### config.mk
export PLATFORM = ihp-sg13g2
export DESIGN_NAME = alu_cmd_ctrl_flat
export DESIGN_NICKNAME = d
export VERILOG_FILES = /design/src/rtl/alu_cmd_if.sv /design/src/rtl/alu_cmd_ctrl.sv /design/src/flat_wrapper.sv
export SDC_FILE = /design/constraint.sdc
export NUM_CORES = 1
export LEC_CHECK = 0
export ABC_AREA = 0
export BUFFER_PORTS_ARGS = -buffer_cell sg13g2_buf_1
export CORE_UTILIZATION = 45
export CTS_BUF_LIST = sg13g2_buf_4 sg13g2_buf_8
export DETAILED_ROUTE_END_ITERATION = 10
export GPL_ROUTABILITY_DRIVEN = 0
export PLACE_DENSITY = 0.74
export RECOVER_POWER = 100
export SLEW_MARGIN = 10
export SYNTH_ARGS = -nofsm -noshare
export SYNTH_HDL_FRONTEND = slang
export SYNTH_SLANG_ARGS = --single-unit
### constraint.sdc
create_clock -name clk -period 1.1 [get_ports clk]
set_clock_uncertainty 0.2 [all_clocks]
set_input_delay 0.11 -clock clk [delete_from_list [all_inputs] [get_ports clk]]
set_output_delay 0.11 -clock clk [all_outputs]
set_load 0.01 [all_outputs]
### src/rtl/alu_cmd_if.sv
// Byte-stream, ALU and transmit signals of the ALU command controller.
// master = controller side, slave = environment (RX/TX links and ALU).
interface alu_cmd_if #(
    parameter int DATA_WIDTH = 8
);
    logic [7:0]              rx_data;
    logic                    rx_valid;
    logic [DATA_WIDTH-1:0]   alu_a;
    logic [DATA_WIDTH-1:0]   alu_b;
    logic [3:0]              alu_function;
    logic                    alu_enable;
    logic [2*DATA_WIDTH-1:0] alu_result;
    logic                    alu_result_valid;
    logic [7:0]              tx_data;
    logic                    tx_valid;
    logic                    tx_ready;
    logic                    busy;
    logic                    rx_overrun;

    modport master (
        input  rx_data,
        input  rx_valid,
        input  alu_result,
        input  alu_result_valid,
        input  tx_ready,
        output alu_a,
        output alu_b,
        output alu_function,
        output alu_enable,
        output tx_data,
        output tx_valid,
        output busy,
        output rx_overrun
    );

    modport slave (
        output rx_data,
        output rx_valid,
        output alu_result,
        output alu_result_valid,
        output tx_ready,
        input  alu_a,
        input  alu_b,
        input  alu_function,
        input  alu_enable,
        input  tx_data,
        input  tx_valid,
        input  busy,
        input  rx_overrun
    );
endinterface

### src/rtl/alu_cmd_ctrl.sv
// ALU command controller: parses CC/A/B/FUNC frames, runs one ALU
// request, returns the 16-bit result LSB first (or an error byte).
module alu_cmd_ctrl #(
    parameter int         DATA_WIDTH  = 8,
    parameter logic [7:0] CMD_HDR     = 8'hCC,
    parameter logic [7:0] ERR_CODE    = 8'hEE,
    parameter int         ALU_TIMEOUT = 4
) (
    input  logic       clk,
    input  logic       reset,
    alu_cmd_if.master  bus
);
    localparam int TW = $clog2(ALU_TIMEOUT + 1);

    typedef enum logic [3:0] {
        S_IDLE,
        S_GET_A,
        S_GET_B,
        S_GET_FUNC,
        S_ALU_REQ,
        S_ALU_WAIT,
        S_SEND_LO,
        S_SEND_HI,
        S_SEND_ERR
    } state_t;

    state_t                  r_state;
    state_t                  w_next;
    logic [DATA_WIDTH-1:0]   r_a;
    logic [DATA_WIDTH-1:0]   r_b;
    logic [3:0]              r_fn;
    logic [2*DATA_WIDTH-1:0] r_result;
    logic [TW-1:0]           r_timer;
    logic                    r_overrun;

    logic       w_ld_a;
    logic       w_ld_b;
    logic       w_ld_fn;
    logic       w_cap;
    logic       w_tmr_clr;
    logic       w_tmr_inc;
    logic       w_drop;
    logic       w_tx_valid;
    logic [7:0] w_tx_data;
    logic       w_alu_en;

    always_comb begin
        w_next     = r_state;
        w_ld_a     = 1'b0;
        w_ld_b     = 1'b0;
        w_ld_fn    = 1'b0;
        w_cap      = 1'b0;
        w_tmr_clr  = 1'b0;
        w_tmr_inc  = 1'b0;
        w_drop     = 1'b0;
        w_tx_valid = 1'b0;
        w_tx_data  = 8'h00;
        w_alu_en   = 1'b0;
        unique case (r_state)
            S_IDLE: begin
                if (bus.rx_valid && bus.rx_data == CMD_HDR)
                    w_next = S_GET_A;
            end
            S_GET_A: begin
                if (bus.rx_valid) begin
                    w_ld_a = 1'b1;
                    w_next = S_GET_B;
                end
            end
            S_GET_B: begin
                if (bus.rx_valid) begin
                    w_ld_b = 1'b1;
                    w_next = S_GET_FUNC;
                end
            end
            S_GET_FUNC: begin
                if (bus.rx_valid) begin
                    w_ld_fn = 1'b1;
                    w_next  = S_ALU_REQ;
                end
            end
            S_ALU_REQ: begin
                w_alu_en  = 1'b1;
                w_tmr_clr = 1'b1;
                w_drop    = bus.rx_valid;
                w_next    = S_ALU_WAIT;
            end
            S_ALU_WAIT: begin
                w_drop = bus.rx_valid;
                // ALU_WAIT lasts at most ALU_TIMEOUT cycles
                if (bus.alu_result_valid) begin
                    w_cap  = 1'b1;
                    w_next = S_SEND_LO;
                end else if (r_timer == TW'(ALU_TIMEOUT - 1)) begin
                    w_next = S_SEND_ERR;
                end else begin
                    w_tmr_inc = 1'b1;
                end
            end
            S_SEND_LO: begin
                w_drop     = bus.rx_valid;
                w_tx_valid = 1'b1;
                w_tx_data  = r_result[7:0];
                if (bus.tx_ready)
                    w_next = S_SEND_HI;
            end
            S_SEND_HI: begin
                w_drop     = bus.rx_valid;
                w_tx_valid = 1'b1;
                w_tx_data  = r_result[15:8];
                if (bus.tx_ready)
                    w_next = S_IDLE;
            end
            S_SEND_ERR: begin
                w_drop     = bus.rx_valid;
                w_tx_valid = 1'b1;
                w_tx_data  = ERR_CODE;
                if (bus.tx_ready)
                    w_next = S_IDLE;
            end
            default: begin
                w_next = S_IDLE;
            end
        endcase
    end

    always_ff @(posedge clk or negedge reset) begin
        if (!reset) begin
            r_state <= S_IDLE;
        end else begin
            r_state <= w_next;
        end
    end

    always_ff @(posedge clk or negedge reset) begin
        if (!reset) begin
            r_a  <= '0;
            r_b  <= '0;
            r_fn <= '0;
        end else begin
            if (w_ld_a)
                r_a <= DATA_WIDTH'(bus.rx_data);
            if (w_ld_b)
                r_b <= DATA_WIDTH'(bus.rx_data);
            if (w_ld_fn)
                r_fn <= bus.rx_data[3:0];
        end
    end

    always_ff @(posedge clk or negedge reset) begin
        if (!reset) begin
            r_result <= '0;
        end else if (w_cap) begin
            r_result <= bus.alu_result;
        end
    end

    always_ff @(posedge clk or negedge reset) begin
        if (!reset) begin
            r_timer <= '0;
        end else if (w_tmr_clr) begin
            r_timer <= '0;
        end else if (w_tmr_inc) begin
            r_timer <= r_timer + TW'(1);
        end
    end

    always_ff @(posedge clk or negedge reset) begin
        if (!reset) begin
            r_overrun <= 1'b0;
        end else begin
            r_overrun <= w_drop;
        end
    end

    assign bus.alu_a        = r_a;
    assign bus.alu_b        = r_b;
    assign bus.alu_function = r_fn;
    assign bus.alu_enable   = w_alu_en;
    assign bus.tx_data      = w_tx_data;
    assign bus.tx_valid     = w_tx_valid;
    assign bus.busy         = (r_state != S_IDLE);
    assign bus.rx_overrun   = r_overrun;

endmodule

### src/flat_wrapper.sv
// flat-port wrapper written by rule: the top's interface ports become plain ports
module alu_cmd_ctrl_flat 
#(
    parameter int         DATA_WIDTH  = 8,
    parameter logic [7:0] CMD_HDR     = 8'hCC,
    parameter logic [7:0] ERR_CODE    = 8'hEE,
    parameter int         ALU_TIMEOUT = 4
)
  (clk, reset, bus_rx_data, bus_rx_valid, bus_alu_result, bus_alu_result_valid, bus_tx_ready, bus_alu_a, bus_alu_b, bus_alu_function, bus_alu_enable, bus_tx_data, bus_tx_valid, bus_busy, bus_rx_overrun);
  alu_cmd_if #(.DATA_WIDTH(DATA_WIDTH)) bus_i ();
  input  logic clk;
  input  logic reset;
  input wire logic [$bits(bus_i.rx_data)-1:0] bus_rx_data;
  input wire logic [$bits(bus_i.rx_valid)-1:0] bus_rx_valid;
  input wire logic [$bits(bus_i.alu_result)-1:0] bus_alu_result;
  input wire logic [$bits(bus_i.alu_result_valid)-1:0] bus_alu_result_valid;
  input wire logic [$bits(bus_i.tx_ready)-1:0] bus_tx_ready;
  output wire logic [$bits(bus_i.alu_a)-1:0] bus_alu_a;
  output wire logic [$bits(bus_i.alu_b)-1:0] bus_alu_b;
  output wire logic [$bits(bus_i.alu_function)-1:0] bus_alu_function;
  output wire logic [$bits(bus_i.alu_enable)-1:0] bus_alu_enable;
  output wire logic [$bits(bus_i.tx_data)-1:0] bus_tx_data;
  output wire logic [$bits(bus_i.tx_valid)-1:0] bus_tx_valid;
  output wire logic [$bits(bus_i.busy)-1:0] bus_busy;
  output wire logic [$bits(bus_i.rx_overrun)-1:0] bus_rx_overrun;
  assign bus_i.rx_data = bus_rx_data;
  assign bus_i.rx_valid = bus_rx_valid;
  assign bus_i.alu_result = bus_alu_result;
  assign bus_i.alu_result_valid = bus_alu_result_valid;
  assign bus_i.tx_ready = bus_tx_ready;
  assign bus_alu_a = bus_i.alu_a;
  assign bus_alu_b = bus_i.alu_b;
  assign bus_alu_function = bus_i.alu_function;
  assign bus_alu_enable = bus_i.alu_enable;
  assign bus_tx_data = bus_i.tx_data;
  assign bus_tx_valid = bus_i.tx_valid;
  assign bus_busy = bus_i.busy;
  assign bus_rx_overrun = bus_i.rx_overrun;
  alu_cmd_ctrl #(.DATA_WIDTH(DATA_WIDTH), .CMD_HDR(CMD_HDR), .ERR_CODE(ERR_CODE), .ALU_TIMEOUT(ALU_TIMEOUT)) u_core (.clk(clk), .reset(reset), .bus(bus_i));
endmodule
==> results of run 1 <==
-- worst min-delay path by stage --
stage	endpoint	cells after the start
3_5_place_dp	u_core.r_timer[2]$_DFFE_PN0P_	2
2_1_floorplan	u_core.bus.rx_overrun$_DFF_PN0_	2
4_1_cts	u_core.r_state[0]$_DFFE_PN0P_	3
6_report	u_core.r_timer[2]$_DFFE_PN0P_	2
3_3_place_gp	u_core.r_timer[2]$_DFFE_PN0P_	2
5_1_grt	u_core.r_timer[2]$_DFFE_PN0P_	2
-- sequential cells by signal (all words and copies together), names as in the netlist --
signal	flops
u_core.r_result	16
u_core.r_timer	3
u_core.bus.rx_overrun	1
u_core.r_state	4
u_core.bus.alu_a	8
u_core.bus.alu_function	4
u_core.bus.alu_b	8
-- placed cells by master (no fill, tap or decap), drive strengths merged --
master / netlist / final
a21o: 1 / 1
a21oi: 12 / 12
a221oi: 1 / 1
and2: 11 / 11
and3: 2 / 2
buf: 8 / 127
dfrbpq: 44 / 44
dlygate4sd2: 0 / 1
dlygate4sd3: 0 / 27
inv: 7 / 11
mux2: 37 / 37
nand2: 6 / 6
nand2b: 3 / 3
nand3: 4 / 4
nand3b: 1 / 1
nand4: 3 / 3
nor2: 6 / 6
nor2b: 7 / 7
nor3: 5 / 5
nor4: 1 / 1
o21ai: 10 / 10
or2: 1 / 1
or4: 1 / 1
-- metrics by stage --
stage | hold slack, ns | power [mW] | setup WS (ns) | instances | TNS (ns)
after floorplan | -0.0106 | 4.59 | 0.00254 | 171 | 0
after global placement | 0.0748 | 5.29 | -0.0490 | 266 | -0.572
after detailed placement | 0.0810 | 5.33 | -0.194 | 268 | -2.68
after CTS | 0.0356 | 6.24 | -0.209 | 317 | -4.51
after global routing | 0.119 | 6.73 | -0.292 | 322 | -10.08
final | 0.0914 | 6.38 | -0.206 | 322 | -6.02
-- cell type report --
type	count	area [µm²]
Fill cell	352	2520
Sequential cell	44	2160
Timing Repair Buffer	146	1480
Multi-Input combinational cell	112	1440
Clock buffer	9	131
Inverter	7	41.7
Clock inverter	4	21.8
-- Yosys cell counts (all sizes together), types with 3 or more instances --
| cell | number |
|---|---|
| nand4 | 3 |
| nand2 | 6 |
| dfrbpq | 44 |
| nand2b | 3 |
| nor2b | 7 |
| inv | 7 |
| o21ai | 10 |
| a21oi | 12 |
| mux2 | 37 |
| nor3 | 5 |
| nand3 | 4 |
| nor2 | 6 |
| and2 | 11 |
| buf | 8 |
-- worst register-to-register path, stage delays in order (launching register included) --
cell	delay, ns
dfrbpq_2	0.21
buf_1	0.09
buf_8	0.08
or2_1	0.08
nand2_2	0.05
a221oi_1	0.24
mux2_1	0.21
-- logic make-up after synthesis --
group                  after synthesis  share of synthesized area
AND/OR/NAND/NOR                     51                      0.133
flip-flops                          44                      0.587
multiplexers                        37                      0.183
AO/OA/AOI/OAI                       24                     0.0617
buffers and inverters               15                     0.0356
-- repair_timing --
item / 4_1_cts / 5_1_grt
endpoints found under the setup margin: 51 / 54
pin swaps: 9 / 8
hold buffers: 27 / 0
setup buffers: 9 / 6
hold endpoints to repair: 40 / 0
gates resized for setup: 32 / 13
-- where the power goes --
| part | switching (mW) | internal, mW |
|---|---|---|
| Combinational | 0.957 | 1.26 |
| Sequential | 0.284 | 3.21 |
| Clock | 0.354 | 0.311 |
-- layer usage --
layer,GRT usage,part of all wire,up-vias
Metal1,-,-,929
Metal2,0.193,0.53,785
Metal3,0.115,0.45,24
Metal4,0.00274,0.021,0
Metal5,0,0,-
==> metrics.cfg, run 1 <==
[setup_path]
cp_max_fo=8
cp_num_buf_inv=4
required_ns=0.79
cp_slowest_stage_delay_ns=0.21
worstSetupPathType=reg -> out
crit_top_cell=buf_2
rrSetupSlack_ns=-0.18
crit_path_end_kind=output pin
reg2reg_from=u_core.r_state[2]$_DFFE_PN0P_
crit_chain=buf_2 > nor3_2 > buf_2 > nand2_2 > buf_8 > o21ai_1 > buf_2
crit_end=bus_tx_data[1]
cp-start-kind=flop
critPathSlowestCell=dfrbpq_2
r2r_end=u_core.r_state[0]$_DFFE_PN0P_
crit_start=u_core.r_state[2]$_DFFE_PN0P_
cp.depth=7
critPathTopFamily=buffers and inverters
worstPathArrival_ns=1.00
worstRegToRegCells=6

[cells_and_area]
diodes=0
post-route-cell-area_mm2=0.00528
nNetsFinal=349
drive_gt1_frac=0.196
syn2layout_area_growth_pct=43.8
final_core_util=0.677

[floorplan]
tap_cells=0
die_area_mm2=0.0157
start_util=0.471
die_h_um=125
design.core.area_mm2=0.00780
ios=61
fp.dieW_um=125
num_rows=23

[timing]
finalHoldViolCount=0
slew_headroom=0.900
fin_crit_sh=1.19
min_period_ns=1.31
final_max_slew_viol_count=0
fmax_mhz=766
drv_fanout=0
setup_ws_ns=-0.206
worst_pin_slew_ns=0.251
grt_setup_unrepaired=true
finalSetupViolCount=62

[global_route]
antenna_found_initial=0
grt_max_degree=9
track_usage=0.0751
grt_remaining_overflow=0
grt_first_pass_wirelength_um=12700
grt_pass1_vias=1903

[detailed_routing]
dr_wl_metal3_um=3730
drtPass1Iterations=4
wl_per_cell_um=25.6
wl_um=8240
drtIter0Drc=71
route.metal4.wl_um=175
via_per_inst=5.40
vias=1738
wl_metal2_um=4330
ant_nets=0
drc_errors=0

[clock_tree]
cts_sinks=44
clk_path_buf_depth=2
cts_tree=done
cts-root-buf=buf_4
cts_buffers=9
insertion_delay_ns=0.23
htree_levels=3
clk_pin_slew_ns=0.05

[yosys]
syn-instance-count=171
yosysWarnings=1
seq_area_frac_synth=0.587
synth_top_cell_by_area=dfrbpq_1
synth_area_per_cell_um2=21.5
synth-main-ff-cell=dfrbpq_1
yosys.area.top_type_share=0.587
synth_area_mm2=0.00367
synth_area_leaders=dfrbpq_1 (59%), mux2_1 (18%), a21oi_1 (3.0%)
postSynthRegisterBits=44
synth_cell_types=27
syn_nets=200

[outcome]
status=finished with violations
violations=negative setup slack

[pwr]
powerDensity_mw_per_mm2=1210
leakagePower_nw=203
max-vdd-ir-drop_uv=8690

[job]
maxCapViolCount=0

[place]
placement.io_buffers=60
placed_cell_area_mm2=0.00444
hpwl_um=5730

[worst_hold_path]
hold_path.class=reg -> reg
worstHoldStart=u_core.r_timer[2]$_DFFE_PN0P_

(Power assumes the default switching activity.)
==> run 2, diff against run 1 <==
--- a/config.mk
+++ b/config.mk
@@ -12,8 +12,8 @@
 export DETAILED_ROUTE_END_ITERATION = 10
 export GPL_ROUTABILITY_DRIVEN = 0
 export PLACE_DENSITY = 0.74
-export RECOVER_POWER = 100
 export SLEW_MARGIN = 10
 export SYNTH_ARGS = -nofsm -noshare
 export SYNTH_HDL_FRONTEND = slang
 export SYNTH_SLANG_ARGS = --single-unit
+export TNS_END_PERCENT = 100
==> metrics.cfg, run 2 (synthesis gave the netlist of run 1 again) <==
[outcome]
status=finished with violations
violations=negative setup slack

[global_route]
grt_max_degree=9  ; unchanged
grt_pass1_vias=1903  ; unchanged
grt_first_pass_wirelength_um=12700  ; unchanged
antenna_found_initial=0  ; unchanged
track_usage=0.0751  ; unchanged
grt_remaining_overflow=0  ; unchanged

[detailed_routing]
drc_errors=0  ; unchanged
drtIter0Drc=75  ; +5.6%
drtPass1Iterations=4  ; unchanged
vias=1738  ; unchanged
via_per_inst=5.40  ; unchanged
wl_per_cell_um=25.6  ; about the same
wl_um=8230  ; about the same
ant_nets=0  ; unchanged

[setup_path]
r2r_end=u_core.r_state[0]$_DFFE_PN0P_
worstPathArrival_ns=1.00  ; about the same
crit_start=u_core.r_state[2]$_DFFE_PN0P_
required_ns=0.79  ; about the same
worstRegToRegCells=6  ; unchanged
crit_path_end_kind=output pin
worstSetupPathType=reg -> out
reg2reg_from=u_core.r_state[2]$_DFFE_PN0P_
crit_end=bus_tx_data[1]
cp_max_fo=8  ; unchanged
cp-start-kind=flop
rrSetupSlack_ns=-0.18  ; about the same

[floorplan]
design.core.area_mm2=0.00780  ; unchanged
tap_cells=0  ; unchanged
ios=61  ; unchanged
fp.dieW_um=125  ; unchanged
die_area_mm2=0.0157  ; unchanged
num_rows=23  ; unchanged
start_util=0.471  ; unchanged
die_h_um=125  ; unchanged

[cells_and_area]
syn2layout_area_growth_pct=44.9
final_core_util=0.682  ; +0.00558
layout_common_cells=buf_1 (83), dfrbpq_1 (40), mux2_1 (37)
final_common_cell=buf_1
largest_reg_flops=16  ; unchanged
post-route-cell-area_mm2=0.00533  ; +0.82%
drive_gt1_frac=0.208  ; +0.0124
max_flop_register=u_core.r_result
diodes=0  ; unchanged
nNetsFinal=349  ; unchanged

[timing]
setup_tns_ns=-5.54  ; +0.480 ns
finalSetupViolCount=54  ; -13%
final_max_slew_viol_count=0  ; unchanged
drv_fanout=0  ; unchanged
min_period_ns=1.31  ; -0.0000100 ns
fmax_mhz=766  ; about the same
setup_ws_ns=-0.206  ; +0.0000100 ns
worst_pin_slew_ns=0.246  ; -0.00516 ns
finalHoldViolCount=0  ; unchanged
grt_setup_unrepaired=true
fin_crit_sh=1.19  ; about the same
slew_headroom=0.902  ; +0.00206

[clock_tree]
clk_pin_slew_ns=0.05  ; about the same
cts_sinks=44  ; unchanged
cts_tree=done
htree_levels=3  ; unchanged
cts-root-buf=buf_4
clk_path_buf_depth=2  ; unchanged
insertion_delay_ns=0.23  ; about the same
cts_buffers=9  ; unchanged

[pwr]
max-vdd-ir-drop_uv=8690  ; about the same
powerDensity_mw_per_mm2=1200  ; -0.63%
leakagePower_nw=202  ; -0.51%

[worst_hold_path]
hold_path.class=in -> async

[job]
maxCapViolCount=0  ; unchanged

[place]
placed_cell_area_mm2=0.00444  ; unchanged
placement.io_buffers=60  ; unchanged
hpwl_um=5730  ; unchanged

==> run 2: cell types whose count changed in the layout (fill, tap and decap cells not counted), sizes merged <==
| cell | delta |
|---|---|
| dlygate4sd2 | -1 |
| buf | +1 |
==> run 2: how the worst min path moves through the flow <==
stage	startpoint	end	slack [ns]	depth (start not counted)
finish	reset	u_core.r_state[3]$_DFFE_PN0P_	0.05	3
global route	reset	u_core.r_state[0]$_DFFE_PN0P_	0.04	3
global placement	u_core.r_timer[2]$_DFFE_PN0P_	u_core.r_timer[2]$_DFFE_PN0P_	0.07	2
CTS	reset	u_core.r_state[0]$_DFFE_PN0P_	0.04	3
detailed placement	u_core.r_timer[2]$_DFFE_PN0P_	u_core.r_timer[2]$_DFFE_PN0P_	0.08	2
floorplan	bus_rx_valid	u_core.bus.rx_overrun$_DFF_PN0_	-0.01	2
==> run 2: timing repair <==
item	CTS	global route
setup endpoints to repair	51	54
pin swaps	9	8
setup buffers	9	6
hold endpoints to repair	40	0
gates resized for setup	32	13
hold buffers	27	0
==> run 2: power breakdown <==
group          internal, mW  switching, mW
combinational          1.27          0.960
clock                 0.311          0.354
sequential             3.21          0.286
==> run 2: per-stage QoR <==
stage                     std cells  hold WS (ns)  power (mW)  setup slack, ns
after CTS                       317        0.0356        6.24           -0.209
after global routing            322        0.0397        6.74           -0.292
final                           322        0.0505        6.39           -0.206
after global placement          266        0.0748        5.29          -0.0490
after detailed placement        268        0.0810        5.33           -0.194
after floorplan                 171       -0.0106        4.59          0.00254
==> run 2: worst max-delay path, stage by stage (launching register included) <==
cell and delay, ns:
dfrbpq_2 0.21, buf_2 0.08, nor3_2 0.07, buf_2 0.10, nand2_2 0.06, buf_8 0.09
o21ai_1 0.04, buf_2 0.11
==> run 2: routing by layer <==
layer,wire (µm),GRT usage
Metal5,0,0
Metal4,175,0.00274
Metal3,3730,0.115
Metal2,4330,0.193
==> run 2: final cells by class <==
type	instances	area [µm²]
clock buffer	9	131
clock inverter	4	21.8
fill	348	2480
inverter	7	41.7
multi-input combinational	112	1440
sequential	44	2160
timing repair buffer	146	1530
